--- config.mk ---
export PLATFORM = ihp-sg13g2
export DESIGN_NAME = alu_seq_param
export DESIGN_NICKNAME = d
export VERILOG_FILES = /design/src/rtl/alu_seq_param.sv
export SDC_FILE = /design/constraint.sdc
export NUM_CORES = 1
export LEC_CHECK = 0
export BUFFER_PORTS_ARGS = -buffer_cell sg13g2_buf_4
export CORE_MARGIN = 20
export CORE_UTILIZATION = 39
export CTS_CLUSTER_SIZE = 8
export DETAILED_ROUTE_END_ITERATION = 7
export PLACE_DENSITY = 0.67
export SLEW_MARGIN = 5
export SYNTH_ARGS = -nofsm -noshare
export SYNTH_HDL_FRONTEND = slang
export SYNTH_SLANG_ARGS = --single-unit
export TNS_END_PERCENT = 10
--- constraint.sdc ---
create_clock -name clk -period 2.7 [get_ports clk]
set_clock_uncertainty 0.1 [all_clocks]
set_input_delay 0.54 -clock clk [delete_from_list [all_inputs] [get_ports clk]]
set_output_delay 0.54 -clock clk [all_outputs]
set_load 0.005 [all_outputs]
--- src/rtl/alu_seq_param.sv ---
// Sequential, parametrised ALU with a start/busy/done handshake and multi-cycle shifts by N.
// Define ALU_MUL_EN to build the iterative shift-add multiplier (opcode 0100).
module alu_seq_param #(
  parameter int WIDTH = 8
) (
  input  logic             clk,
  input  logic             rst_n,
  input  logic             alu_start,
  input  logic [3:0]       alu_select,
  input  logic [WIDTH-1:0] alu_a_in,
  input  logic [WIDTH-1:0] alu_b_in,
  output logic [WIDTH-1:0] alu_out,
  output logic [WIDTH-1:0] alu_out_hi,
  output logic             alu_carry_out,
  output logic             alu_zero_flag,
  output logic             alu_busy,
  output logic             alu_done
);

  localparam int SHW = $clog2(WIDTH);
  localparam int CW  = $clog2(WIDTH + 1);

  localparam logic [3:0] OP_NOP  = 4'b0000;
  localparam logic [3:0] OP_ADD  = 4'b0001;
  localparam logic [3:0] OP_SUB  = 4'b0010;
  localparam logic [3:0] OP_NOR  = 4'b0011;
  localparam logic [3:0] OP_SHFR = 4'b1011;
  localparam logic [3:0] OP_SHFL = 4'b1100;
  localparam logic [3:0] OP_SHLN = 4'b1101;
  localparam logic [3:0] OP_SHRN = 4'b1110;
`ifdef ALU_MUL_EN
  localparam logic [3:0] OP_MUL  = 4'b0100;
`endif

  typedef enum logic [1:0] {IDLE, RUN, DONE} state_t;

  state_t           state_q, state_d;
  logic             accept;
  logic [SHW-1:0]   shift_n;
  logic             is_shn;
  logic             is_mul;
  logic             go_run;
  logic [WIDTH:0]   sc_res;
  logic             sc_valid;
  logic [WIDTH-1:0] work_q;
  logic [CW-1:0]    cnt_q;
  logic             run_left_q;
  logic [WIDTH-1:0] step_lo;
  logic [WIDTH-1:0] step_hi;
  logic             step_carry;

  assign accept  = alu_start && (state_q != RUN);
  assign shift_n = alu_b_in[SHW-1:0];
  assign is_shn  = (alu_select == OP_SHLN) || (alu_select == OP_SHRN);
`ifdef ALU_MUL_EN
  assign is_mul  = (alu_select == OP_MUL);
`else
  assign is_mul  = 1'b0;
`endif
  assign go_run  = is_mul || (is_shn && (shift_n != '0));

  always_ff @(posedge clk) begin
    if (!rst_n) state_q <= IDLE;
    else        state_q <= state_d;
  end

  always_comb begin
    state_d  = state_q;
    alu_busy = 1'b0;
    alu_done = 1'b0;
    case (state_q)
      IDLE, DONE: begin
        alu_done = (state_q == DONE);
        if (accept) state_d = go_run ? RUN : DONE;
        else        state_d = IDLE;
      end
      RUN: begin
        alu_busy = 1'b1;
        if (cnt_q == CW'(1)) state_d = DONE;
      end
      default: state_d = IDLE;
    endcase
  end

  // Single-cycle result: bit WIDTH is carry/borrow; n=0 shifts pass A through.
  always_comb begin
    sc_res   = '0;
    sc_valid = 1'b1;
    case (alu_select)
      OP_ADD:          sc_res = {1'b0, alu_a_in} + {1'b0, alu_b_in};
      OP_SUB:          sc_res = {1'b0, alu_a_in} - {1'b0, alu_b_in};
      OP_NOR:          sc_res = {1'b0, ~(alu_a_in | alu_b_in)};
      OP_SHFL:         sc_res = {alu_a_in, 1'b0};
      OP_SHFR:         sc_res = {2'b00, alu_a_in[WIDTH-1:1]};
      OP_SHLN, OP_SHRN: sc_res = {1'b0, alu_a_in};
      OP_NOP:          sc_valid = 1'b0;
      default:         sc_valid = 1'b0;
    endcase
  end

`ifdef ALU_MUL_EN
  logic [WIDTH-1:0] hi_q;
  logic [WIDTH-1:0] mcand_q;
  logic [WIDTH-1:0] out_hi_q;
  logic             run_mul_q;
  logic [WIDTH:0]   prod_sum;
  assign prod_sum   = {1'b0, hi_q} + (work_q[0] ? {1'b0, mcand_q} : '0);
  assign alu_out_hi = out_hi_q;
`else
  assign alu_out_hi = '0;
`endif

  // One iteration per RUN cycle; the multiplier keeps {hi, multiplier} as one right-shifting pair.
  always_comb begin
    step_hi = '0;
    if (run_left_q) begin
      step_lo    = {work_q[WIDTH-2:0], 1'b0};
      step_carry = work_q[WIDTH-1];
    end else begin
      step_lo    = {1'b0, work_q[WIDTH-1:1]};
      step_carry = work_q[0];
    end
`ifdef ALU_MUL_EN
    if (run_mul_q) begin
      {step_hi, step_lo} = {prod_sum, work_q[WIDTH-1:1]};
      step_carry         = |step_hi;
    end
`endif
  end

  always_ff @(posedge clk) begin
    if (!rst_n) begin
      work_q        <= '0;
      cnt_q         <= '0;
      run_left_q    <= 1'b0;
      alu_out       <= '0;
      alu_carry_out <= 1'b0;
      alu_zero_flag <= 1'b0;
`ifdef ALU_MUL_EN
      hi_q          <= '0;
      mcand_q       <= '0;
      out_hi_q      <= '0;
      run_mul_q     <= 1'b0;
`endif
    end else if (state_q == RUN) begin
      work_q <= step_lo;
      cnt_q  <= cnt_q - CW'(1);
`ifdef ALU_MUL_EN
      hi_q   <= step_hi;
`endif
      if (cnt_q == CW'(1)) begin
        alu_out       <= step_lo;
        alu_carry_out <= step_carry;
        alu_zero_flag <= ~|{step_carry, step_lo};
`ifdef ALU_MUL_EN
        out_hi_q      <= run_mul_q ? step_hi : '0;
`endif
      end
    end else if (accept) begin
      run_left_q <= (alu_select == OP_SHLN);
      work_q     <= is_mul ? alu_b_in : alu_a_in;
      cnt_q      <= is_mul ? CW'(WIDTH) : CW'(shift_n);
`ifdef ALU_MUL_EN
      run_mul_q  <= is_mul;
      hi_q       <= '0;
      mcand_q    <= alu_a_in;
`endif
      if (!go_run) begin
        alu_out       <= sc_res[WIDTH-1:0];
        alu_carry_out <= sc_res[WIDTH];
        alu_zero_flag <= sc_valid && (sc_res == '0);
`ifdef ALU_MUL_EN
        out_hi_q      <= '0;
`endif
      end
    end
  end

endmodule

==> results of run 1 <==
[metal layers]
layer   routed length (um)  GRT usage (%)
Metal2                5930           16.6
Metal3                5010           10.5
Metal4                 436              0
Metal5                   0              0
[logic make-up after synthesis]
family / share of synthesized area, %
mux: 5.03
simple gates: 38.3
other cells: 0.287
buf+inv: 8.62
xor+xnor: 4.60
compound gates: 18.9
flops: 24.3
[critical path: stages]
cell and delay (ns):
buf_4 0.09, nor2b_1 0.27, nand2_2 0.09, a221oi_1 0.26, a221oi_1 0.23, nor4_2 0.28, or4_1 0.17, mux2_1 0.18
or4_1 0.21, o21ai_1 0.09
[cells in the final DEF (no fill, tap or decap), drive strengths merged, types with 9 or more instances in the layout]
master	instances
mux2	14
nand2	48
a21oi	28
nand4	9
a221oi	11
nor2	47
o21ai	32
buf	76
and2	9
xnor2	13
nor4	11
dfrbpq	25
inv	13
a22oi	15
nand3	24
nor3	24
tiehi	25
[flip-flops by register name (all words and copies together) (netlist names)]
name           count
work_q             8
alu_zero_flag      1
alu_carry_out      1
cnt_q              4
state_q            2
alu_out            8
run_left_q         1
[power groups by stage]
stage | clock network [mW] | logic, mW | registers (mW)
floorplan | 0 | 0.174 | 0.542
global placement | 0 | 0.236 | 0.545
detailed placement | 0 | 0.238 | 0.546
CTS | 0.161 | 0.239 | 0.539
global route | 0.178 | 0.268 | 0.540
finish | 0.155 | 0.241 | 0.539
[worst max-delay path by stage]
stage                                      end  slack [ns]  depth (start not counted)
floorplan           alu_zero_flag$_SDFFE_PN0P_        0.37                         12
global placement    alu_zero_flag$_SDFFE_PN0P_        0.18                         11
detailed placement  alu_zero_flag$_SDFFE_PN0P_        0.10                         10
CTS                 alu_zero_flag$_SDFFE_PN0P_        0.31                         10
global route        alu_zero_flag$_SDFFE_PN0P_        0.13                         10
finish              alu_zero_flag$_SDFFE_PN0P_        0.27                         10
[per-stage QoR]
stage	instance area [um2]	power, mW
after CTS	5740	0.939
after global placement	5660	0.781
final	5740	0.935
after detailed placement	5660	0.784
after global routing	5740	0.985
after floorplan	5270	0.715
[final cells by class]
class / instances / share of cell area, %
multi-input cells: 338 / 58.7
flip-flops and latches: 25 / 21.3
repair buffers: 71 / 13.3
tie cells: 33 / 4.17
clock buffers: 5 / 1.26
inverters: 10 / 0.948
clock inverters: 3 / 0.284
==> impl_metrics.json, run 1 <==
{
  "crit_path_start_kind": "input pin",
  "crit_required_ns": 2.67,
  "grt_max_degree": 9,
  "worstPathArrival_ns": 2.40,
  "yosysMostFrequentCell": "nand2_1",
  "seq_power_share_pct": 57.6,
  "fp-row-count": 29,
  "grt_pass1_wl_um": 18400,
  "dp_slack_ns": 0.104,
  "syn2layout_area_growth_pct": 13.8,
  "numClockSinks": 25,
  "antennaDiodeCount": 0,
  "yosys.area.top_type": "dfrbpq_1",
  "ir_worst_vdd_mv": 3.76,
  "num_vias": 3031,
  "leakage_nw": 433,
  "dp_cells": 477,
  "crit_fanout": 8,
  "postCtsHoldBufs": 0,
  "portBuffers": 34,
  "grt.overflow.total": 0,
  "finalHoldViolCount": 0,
  "hold_end": "alu_out[4]$_SDFFE_PN0P_",
  "status": "complete, no violations",
  "share_comb_of_total_power_pct": 25.8,
  "relSlewSlack_pct": 77.1,
  "power_frac_clock_pct": 16.6,
  "ff2ff_path_depth": 10,
  "finalSetupTns_ns": 0,
  "h-tree-depth": 2,
  "grt_pass1_vias": 2999,
  "cellPowerDensity_mw_per_mm2": 163,
  "root_buffer": "buf_4",
  "clkSlewWorstSetupHoldPaths_ns": 0.05,
  "nets": 507,
  "reg2reg_slack_ns": 0.84,
  "first_iter_violations": 263,
  "cts_tree": "done",
  "drv_slew": 0,
  "numCtsBuffers": 5,
  "firstDrtPassIters": 4,
  "period_share_pct": 89.9,
  "syn_inst": 417,
  "die_y_um": 154,
  "yosysSeqAreaShare_pct": 24.3,
  "synth_flop_cell": "dfrbpq_1",
  "clk_latency_ns": 0.19,
  "fmax_mhz": 412,
  "whs_path_depth": 2,
  "grt_antenna_before_repair": 0,
  "dpl.hpwl_um": 9500,
  "tapCellCount": 0,
  "coreArea_mm2": 0.0124,
  "grtUsageTotal_pct": 6.60,
  "reg2reg_to": "alu_zero_flag$_SDFFE_PN0P_",
  "fin_crit_ns": 2.43,
  "p_int_mw": 0.702,
  "die_w_um": 154,
  "setup_viol": 0,
  "vias_per_cell": 6.25,
  "sw_frac_of_total_pct": 24.9,
  "routed_wl_um": 11400,
  "worstSetupPathType": "in -> reg",
  "tightest_slew_ns": 0.575,
  "yosys.area.top_type_share_pct": 24.3,
  "drcViolationCount": 0,
  "setup_ws_ns": 0.273,
  "ys_warn_count": 1,
  "layout.cells.non_filler": 485,
  "start_util_pct": 40.7,
  "drv_fanout": 0,
  "wl_per_cell_um": 23.5,
  "ys_types": 34,
  "r2r_start": "state_q[0]$_SDFFE_PN0P_",
  "seq_area_mm2": 0.00122,
  "hold_path_class": "reg -> reg",
  "cts_setup_buffers": 0,
  "end_kind": "flop",
  "fillCellCount": 813,
  "io_pins": 43,
  "cts_buffer_depth": 2,
  "cts_resized": 0,
  "avgSynthCellArea_um2": 12.1,
  "ant_nets": 0,
  "die_area_mm2": 0.0236,
  "synth_area_mm2": 0.00505,
  "synth_commonest_cells": "47 x nand2_1, 46 x nor2_1, 33 x buf_1, 32 x o21ai_1, 28 x a21oi_1",
  "worstHoldStart": "alu_out[4]$_SDFFE_PN0P_",
  "gp_routability_congestion": 0.498,
  "critPathLaunch": "alu_select[1]",
  "drive_above_1_share_pct": 8.66,
  "utilization_pct": 46.3,
  "multiInputGateArea_mm2": 0.00337,
  "drv_cap": 0,
  "ys_ff_latch": 25,
  "grt_setup_unrepaired": "false",
  "synth_area_leaders": "dfrbpq_1 24%, nand2_1 6.8%, nor2_1 6.6%",
  "p_sw_mw": 0.232,
  "hold_ws_ns": 0.204
}
Power figures use the tool's default switching activity.
==> inputs of run 2 (changes only) <==
Clock period 2.7 ns to 2.6 ns, I/O delays scaled along.
==> run 2 against run 1 <==
Compared with the run above:
- sequential share of layout area about the same
- combinational power increased by 5%
- routed wire length increased by 1.9%
- worst setup slack got worse by 0.070 ns
- clock-buffer cell count unchanged
- critical endpoint unchanged
- highest routed layer unchanged
==> impl_metrics.json, run 2 (same netlist as run 1, synthesis figures left out) <==
{
  "status": "complete, no violations",
  "finalPower_mw": 0.973,
  "sw_frac_of_total_pct": 25.0,
  "wl_metal3_um": 4990,
  "share_comb_of_total_power_pct": 26.1,
  "leakage_nw": 438,
  "worstHoldStart": "alu_out[7]$_SDFFE_PN0P_",
  "fin_crit_ns": 2.40,
  "cts_buffer_depth": 2,
  "tightest_slew_ns": 0.557,
  "drive_above_1_share_pct": 8.68,
  "syn2layout_area_growth_pct": 13.6,
  "routed_wl_um": 11600,
  "ant_nets": 0,
  "postCtsHoldBufs": 0,
  "io_pins": 43,
  "portBuffers": 34,
  "fmax_mhz": 417,
  "cts_setup_buffers": 0,
  "fp-row-count": 29,
  "grt_antenna_before_repair": 0,
  "drv_fanout": 0,
  "end_kind": "flop",
  "worstSetupPathType": "in -> reg",
  "gp_routability_congestion": 0.498,
  "crit_fanout": 7,
  "critPathLaunch": "alu_select[2]",
  "r2r_start": "state_q[0]$_SDFFE_PN0P_",
  "first_iter_violations": 239,
  "p_int_mw": 0.729,
  "relSlewSlack_pct": 77.8,
  "grt_max_degree": 9,
  "fillCellCount": 791,
  "start_util_pct": 40.7,
  "wl_per_cell_um": 23.9,
  "metal4_length_um": 445,
  "worstPathArrival_ns": 2.36,
  "cellPowerDensity_mw_per_mm2": 170,
  "coreArea_mm2": 0.0124,
  "antennaDiodeCount": 0,
  "crit_path_start_kind": "input pin",
  "final_cell_mix": "47 x nand2_1, 46 x nor2_1, 39 x buf_4, 36 x buf_1, 32 x o21ai_1",
  "drv_cap": 0,
  "grt.overflow.total": 0,
  "utilization_pct": 46.2,
  "crit_required_ns": 2.57,
  "finalSetupTns_ns": 0,
  "power_frac_clock_pct": 16.4,
  "seq_power_share_pct": 57.5,
  "cts_tree": "done",
  "p_sw_mw": 0.243,
  "final_common_cell": "nand2_1",
  "clkSlewWorstSetupHoldPaths_ns": 0.05,
  "grt_pass1_wl_um": 18800,
  "clk_latency_ns": 0.19,
  "largest_registers": "alu_out (8), work_q (8), cnt_q (4)",
  "h-tree-depth": 2,
  "drv_slew": 0,
  "dpl.hpwl_um": 9640,
  "num_vias": 3137,
  "grt_pass1_vias": 2998,
  "die_w_um": 154,
  "ir_worst_vdd_mv": 2.62,
  "vias_per_cell": 6.48,
  "finalHoldViolCount": 0,
  "firstDrtPassIters": 4,
  "root_buffer": "buf_4",
  "setup_viol": 0,
  "die_area_mm2": 0.0236,
  "grt_setup_unrepaired": "false",
  "wirelength_metal2_um": 6160,
  "period_share_pct": 92.2,
  "nets": 506,
  "hold_path_class": "reg -> reg",
  "cts_resized": 0,
  "numCtsBuffers": 5,
  "grtUsageTotal_pct": 6.72,
  "drcViolationCount": 0,
  "numClockSinks": 25,
  "tapCellCount": 0,
  "die_y_um": 154,
  "hold_ws_ns": 0.199
}
## run 2: cell types whose count changed in the layout (fill, tap and decap cells not counted)
cell,change
buf_1,-1
## run 2: final cells by class
type | count | area, um2 | share of cell area, %
tie | 33 | 240 | 4.17
inverter | 10 | 54.4 | 0.949
timing repair buffer | 70 | 755 | 13.2
clock buffer | 5 | 72.6 | 1.27
clock inverter | 3 | 16.3 | 0.285
multi-input combinational | 338 | 3370 | 58.8
sequential | 25 | 1220 | 21.3
## run 2: power groups by stage
| stage | clock (mW) | combinational (mW) | sequential [mW] |
|---|---|---|---|
| detailed placement | 0 | 0.250 | 0.567 |
| global route | 0.180 | 0.281 | 0.560 |
| finish | 0.159 | 0.254 | 0.560 |
| global placement | 0 | 0.246 | 0.566 |
| CTS | 0.167 | 0.251 | 0.559 |
| floorplan | 0 | 0.180 | 0.563 |
## run 2: worst max-delay path: stages
cell	delay, ns
buf_4	0.07
or2_1	0.17
buf_1	0.12
nor2_1	0.29
a221oi_1	0.26
nor4_2	0.28
or4_1	0.17
mux2_1	0.18
or4_1	0.22
o21ai_1	0.09
## run 2: through the flow
| step | instance area [um2] | setup slack [ns] | instances |
|---|---|---|---|
| 4_1_cts | 5740 | 0.247 | 484 |
| 3_3_place_gp | 5650 | 0.0404 | 476 |
| 6_report | 5740 | 0.203 | 484 |
| 3_5_place_dp | 5650 | 0.0409 | 476 |
| 5_1_grt | 5740 | 0.0316 | 484 |
| 2_1_floorplan | 5270 | 0.286 | 448 |
## run 2: path summary, 6_finish.rpt
path	slack, ns	to	cells after the start
max reg2reg	0.69	alu_zero_flag$_SDFFE_PN0P_	11
max	0.20	alu_zero_flag$_SDFFE_PN0P_	10
min reg2reg	0.20	alu_out[7]$_SDFFE_PN0P_	2
min	0.20	alu_out[7]$_SDFFE_PN0P_	2
## run 2: metal layers
layer   vias up  share of wire [%]  global-route usage (%)
Metal5        -                  0                       0
Metal4        0                3.8                  0.0194
Metal3      102                 43                    10.3
Metal2     1442                 53                    17.5
Metal1     1593                  -                       -
==> inputs of run 3 (changes only) <==
Settings changed: CORE_UTILIZATION 39 to 40, PLACE_DENSITY 0.67 to 0.68, REMOVE_ABC_BUFFERS set to 1.
==> run 3 against run 2 <==
Compared with the run above:
- clock power grew 4%
- critical path depth grew 1
- critical endpoint unchanged
- cell count grew 0.83%
- worst setup slack gained 0.035 ns
- die area shrank 1.9%
- non-clock buffer count grew 4
- critical path type unchanged
- routed wire length shrank 2.5%
- flip-flop and latch count is the same
- core utilization grew 0.85 points
==> impl_metrics.json, run 3 (same netlist as run 1, synthesis figures left out) <==
{
  "ir_worst_vdd_mv": 2.62,
  "wl_per_cell_um": 23.2,
  "ff2ff_path_depth": 11,
  "h-tree-depth": 2,
  "drcViolationCount": 0,
  "nets": 510,
  "grt_max_degree": 9,
  "grtUsageTotal_pct": 6.58,
  "dpl.hpwl_um": 9390,
  "die_w_um": 152,
  "finalSetupTns_ns": 0,
  "numCtsBuffers": 5,
  "relSlewSlack_pct": 81.3,
  "vias_per_cell": 6.17,
  "crit_path_start_kind": "input pin",
  "worstPathArrival_ns": 2.33,
  "ant_nets": 0,
  "clkSlewWorstSetupHoldPaths_ns": 0.05,
  "cellPowerDensity_mw_per_mm2": 169,
  "final_common_cell": "nand2_1",
  "leakage_nw": 424,
  "status": "complete, no violations",
  "fmax_mhz": 423,
  "die_y_um": 152,
  "drv_cap": 0,
  "tapCellCount": 0,
  "syn2layout_area_growth_pct": 14.2,
  "dp_slack_ns": 0.0290,
  "tightest_slew_ns": 0.469,
  "final_cell_mix": "47 x nand2_1, 46 x nor2_1, 39 x buf_4, 39 x buf_1, 32 x o21ai_1",
  "postCtsHoldBufs": 0,
  "grt_pass1_vias": 3044,
  "cts_setup_buffers": 0,
  "clk_latency_ns": 0.20,
  "grt_pass1_wl_um": 18300,
  "cts_buffer_depth": 2,
  "io_pins": 43,
  "multiInputGateArea_mm2": 0.00337,
  "crit_fanout": 8,
  "numClockSinks": 25,
  "cts_resized": 0,
  "placed_area_mm2": 0.00568,
  "fp-row-count": 29,
  "period_share_pct": 90.8,
  "finalHoldViolCount": 0,
  "grt.overflow.total": 0,
  "crit_required_ns": 2.57,
  "grt_setup_unrepaired": "false",
  "drv_slew": 0,
  "stdcell_area_mm2": 0.00577,
  "fin_crit_ns": 2.36,
  "num_vias": 3009,
  "end_kind": "flop",
  "coreArea_mm2": 0.0123,
  "gp_routability_congestion": 0.523,
  "grt_antenna_before_repair": 0,
  "setup_ws_ns": 0.238,
  "drv_fanout": 0,
  "firstDrtPassIters": 4,
  "die_area_mm2": 0.0232,
  "hold_path_class": "reg -> reg",
  "drive_above_1_share_pct": 8.81,
  "routed_wl_um": 11300,
  "start_util_pct": 41.2,
  "cts_tree": "done",
  "whs_path_depth": 2,
  "seq_area_mm2": 0.00122,
  "largest_registers": "alu_out (8), work_q (8), cnt_q (4)",
  "first_iter_violations": 167,
  "portBuffers": 34,
  "worstSetupPathType": "in -> reg",
  "fillCellCount": 787,
  "antennaDiodeCount": 0,
  "setup_viol": 0,
  "root_buffer": "buf_4"
}
-- run 3: power by group --
group	internal (mW)	switching [mW]
Clock	0.0747	0.0902
Sequential	0.547	0.0119
Combinational	0.108	0.145
Total	0.730	0.247
-- run 3: metal layers --
metal	part of all wire, %	routed length, um	global-route usage, %
Metal3	47	5370	11.3
Metal5	0.23	26	0
Metal4	3.6	405	0.0787
Metal2	49	5500	15.5
-- run 3: worst max-delay path, stage by stage --
cell and delay [ns]:
buf_4 0.09, nor2b_1 0.15, buf_1 0.18, a21oi_1 0.16, mux2_1 0.15, a221oi_1 0.32, buf_1 0.19, or4_1 0.12
nand4_1 0.16, or4_1 0.21, o21ai_1 0.08
-- run 3: cell type report --
type                       instances  area share (%)
sequential                        25            21.2
clock buffer                       5            1.26
multi-input combinational        338            58.5
clock inverter                     3           0.283
timing repair buffer              74            13.6
tie                               33            4.15
inverter                          10           0.944
-- run 3: metrics by stage --
stage | hold slack, ns | utilization (%) | std cells | total power, mW
3_3_place_gp | 0.188 | 46.3 | 480 | 0.814
2_1_floorplan | 0.173 | - | 406 | 0.710
3_5_place_dp | 0.188 | 46.3 | 480 | 0.817
5_1_grt | 0.231 | 47.0 | 488 | 1.03
4_1_cts | 0.201 | 47.0 | 488 | 0.980
6_report | 0.200 | 47.0 | 488 | 0.977
-- run 3: final timing paths --
| path | end | startpoint | slack, ns |
|---|---|---|---|
| setup reg to reg | alu_zero_flag$_SDFFE_PN0P_ | state_q[0]$_SDFFE_PN0P_ | 0.64 |
| setup / recovery | alu_zero_flag$_SDFFE_PN0P_ | alu_select[1] | 0.24 |
| hold reg to reg | alu_out[7]$_SDFFE_PN0P_ | alu_out[7]$_SDFFE_PN0P_ | 0.20 |
| hold / removal | alu_out[7]$_SDFFE_PN0P_ | alu_out[7]$_SDFFE_PN0P_ | 0.20 |
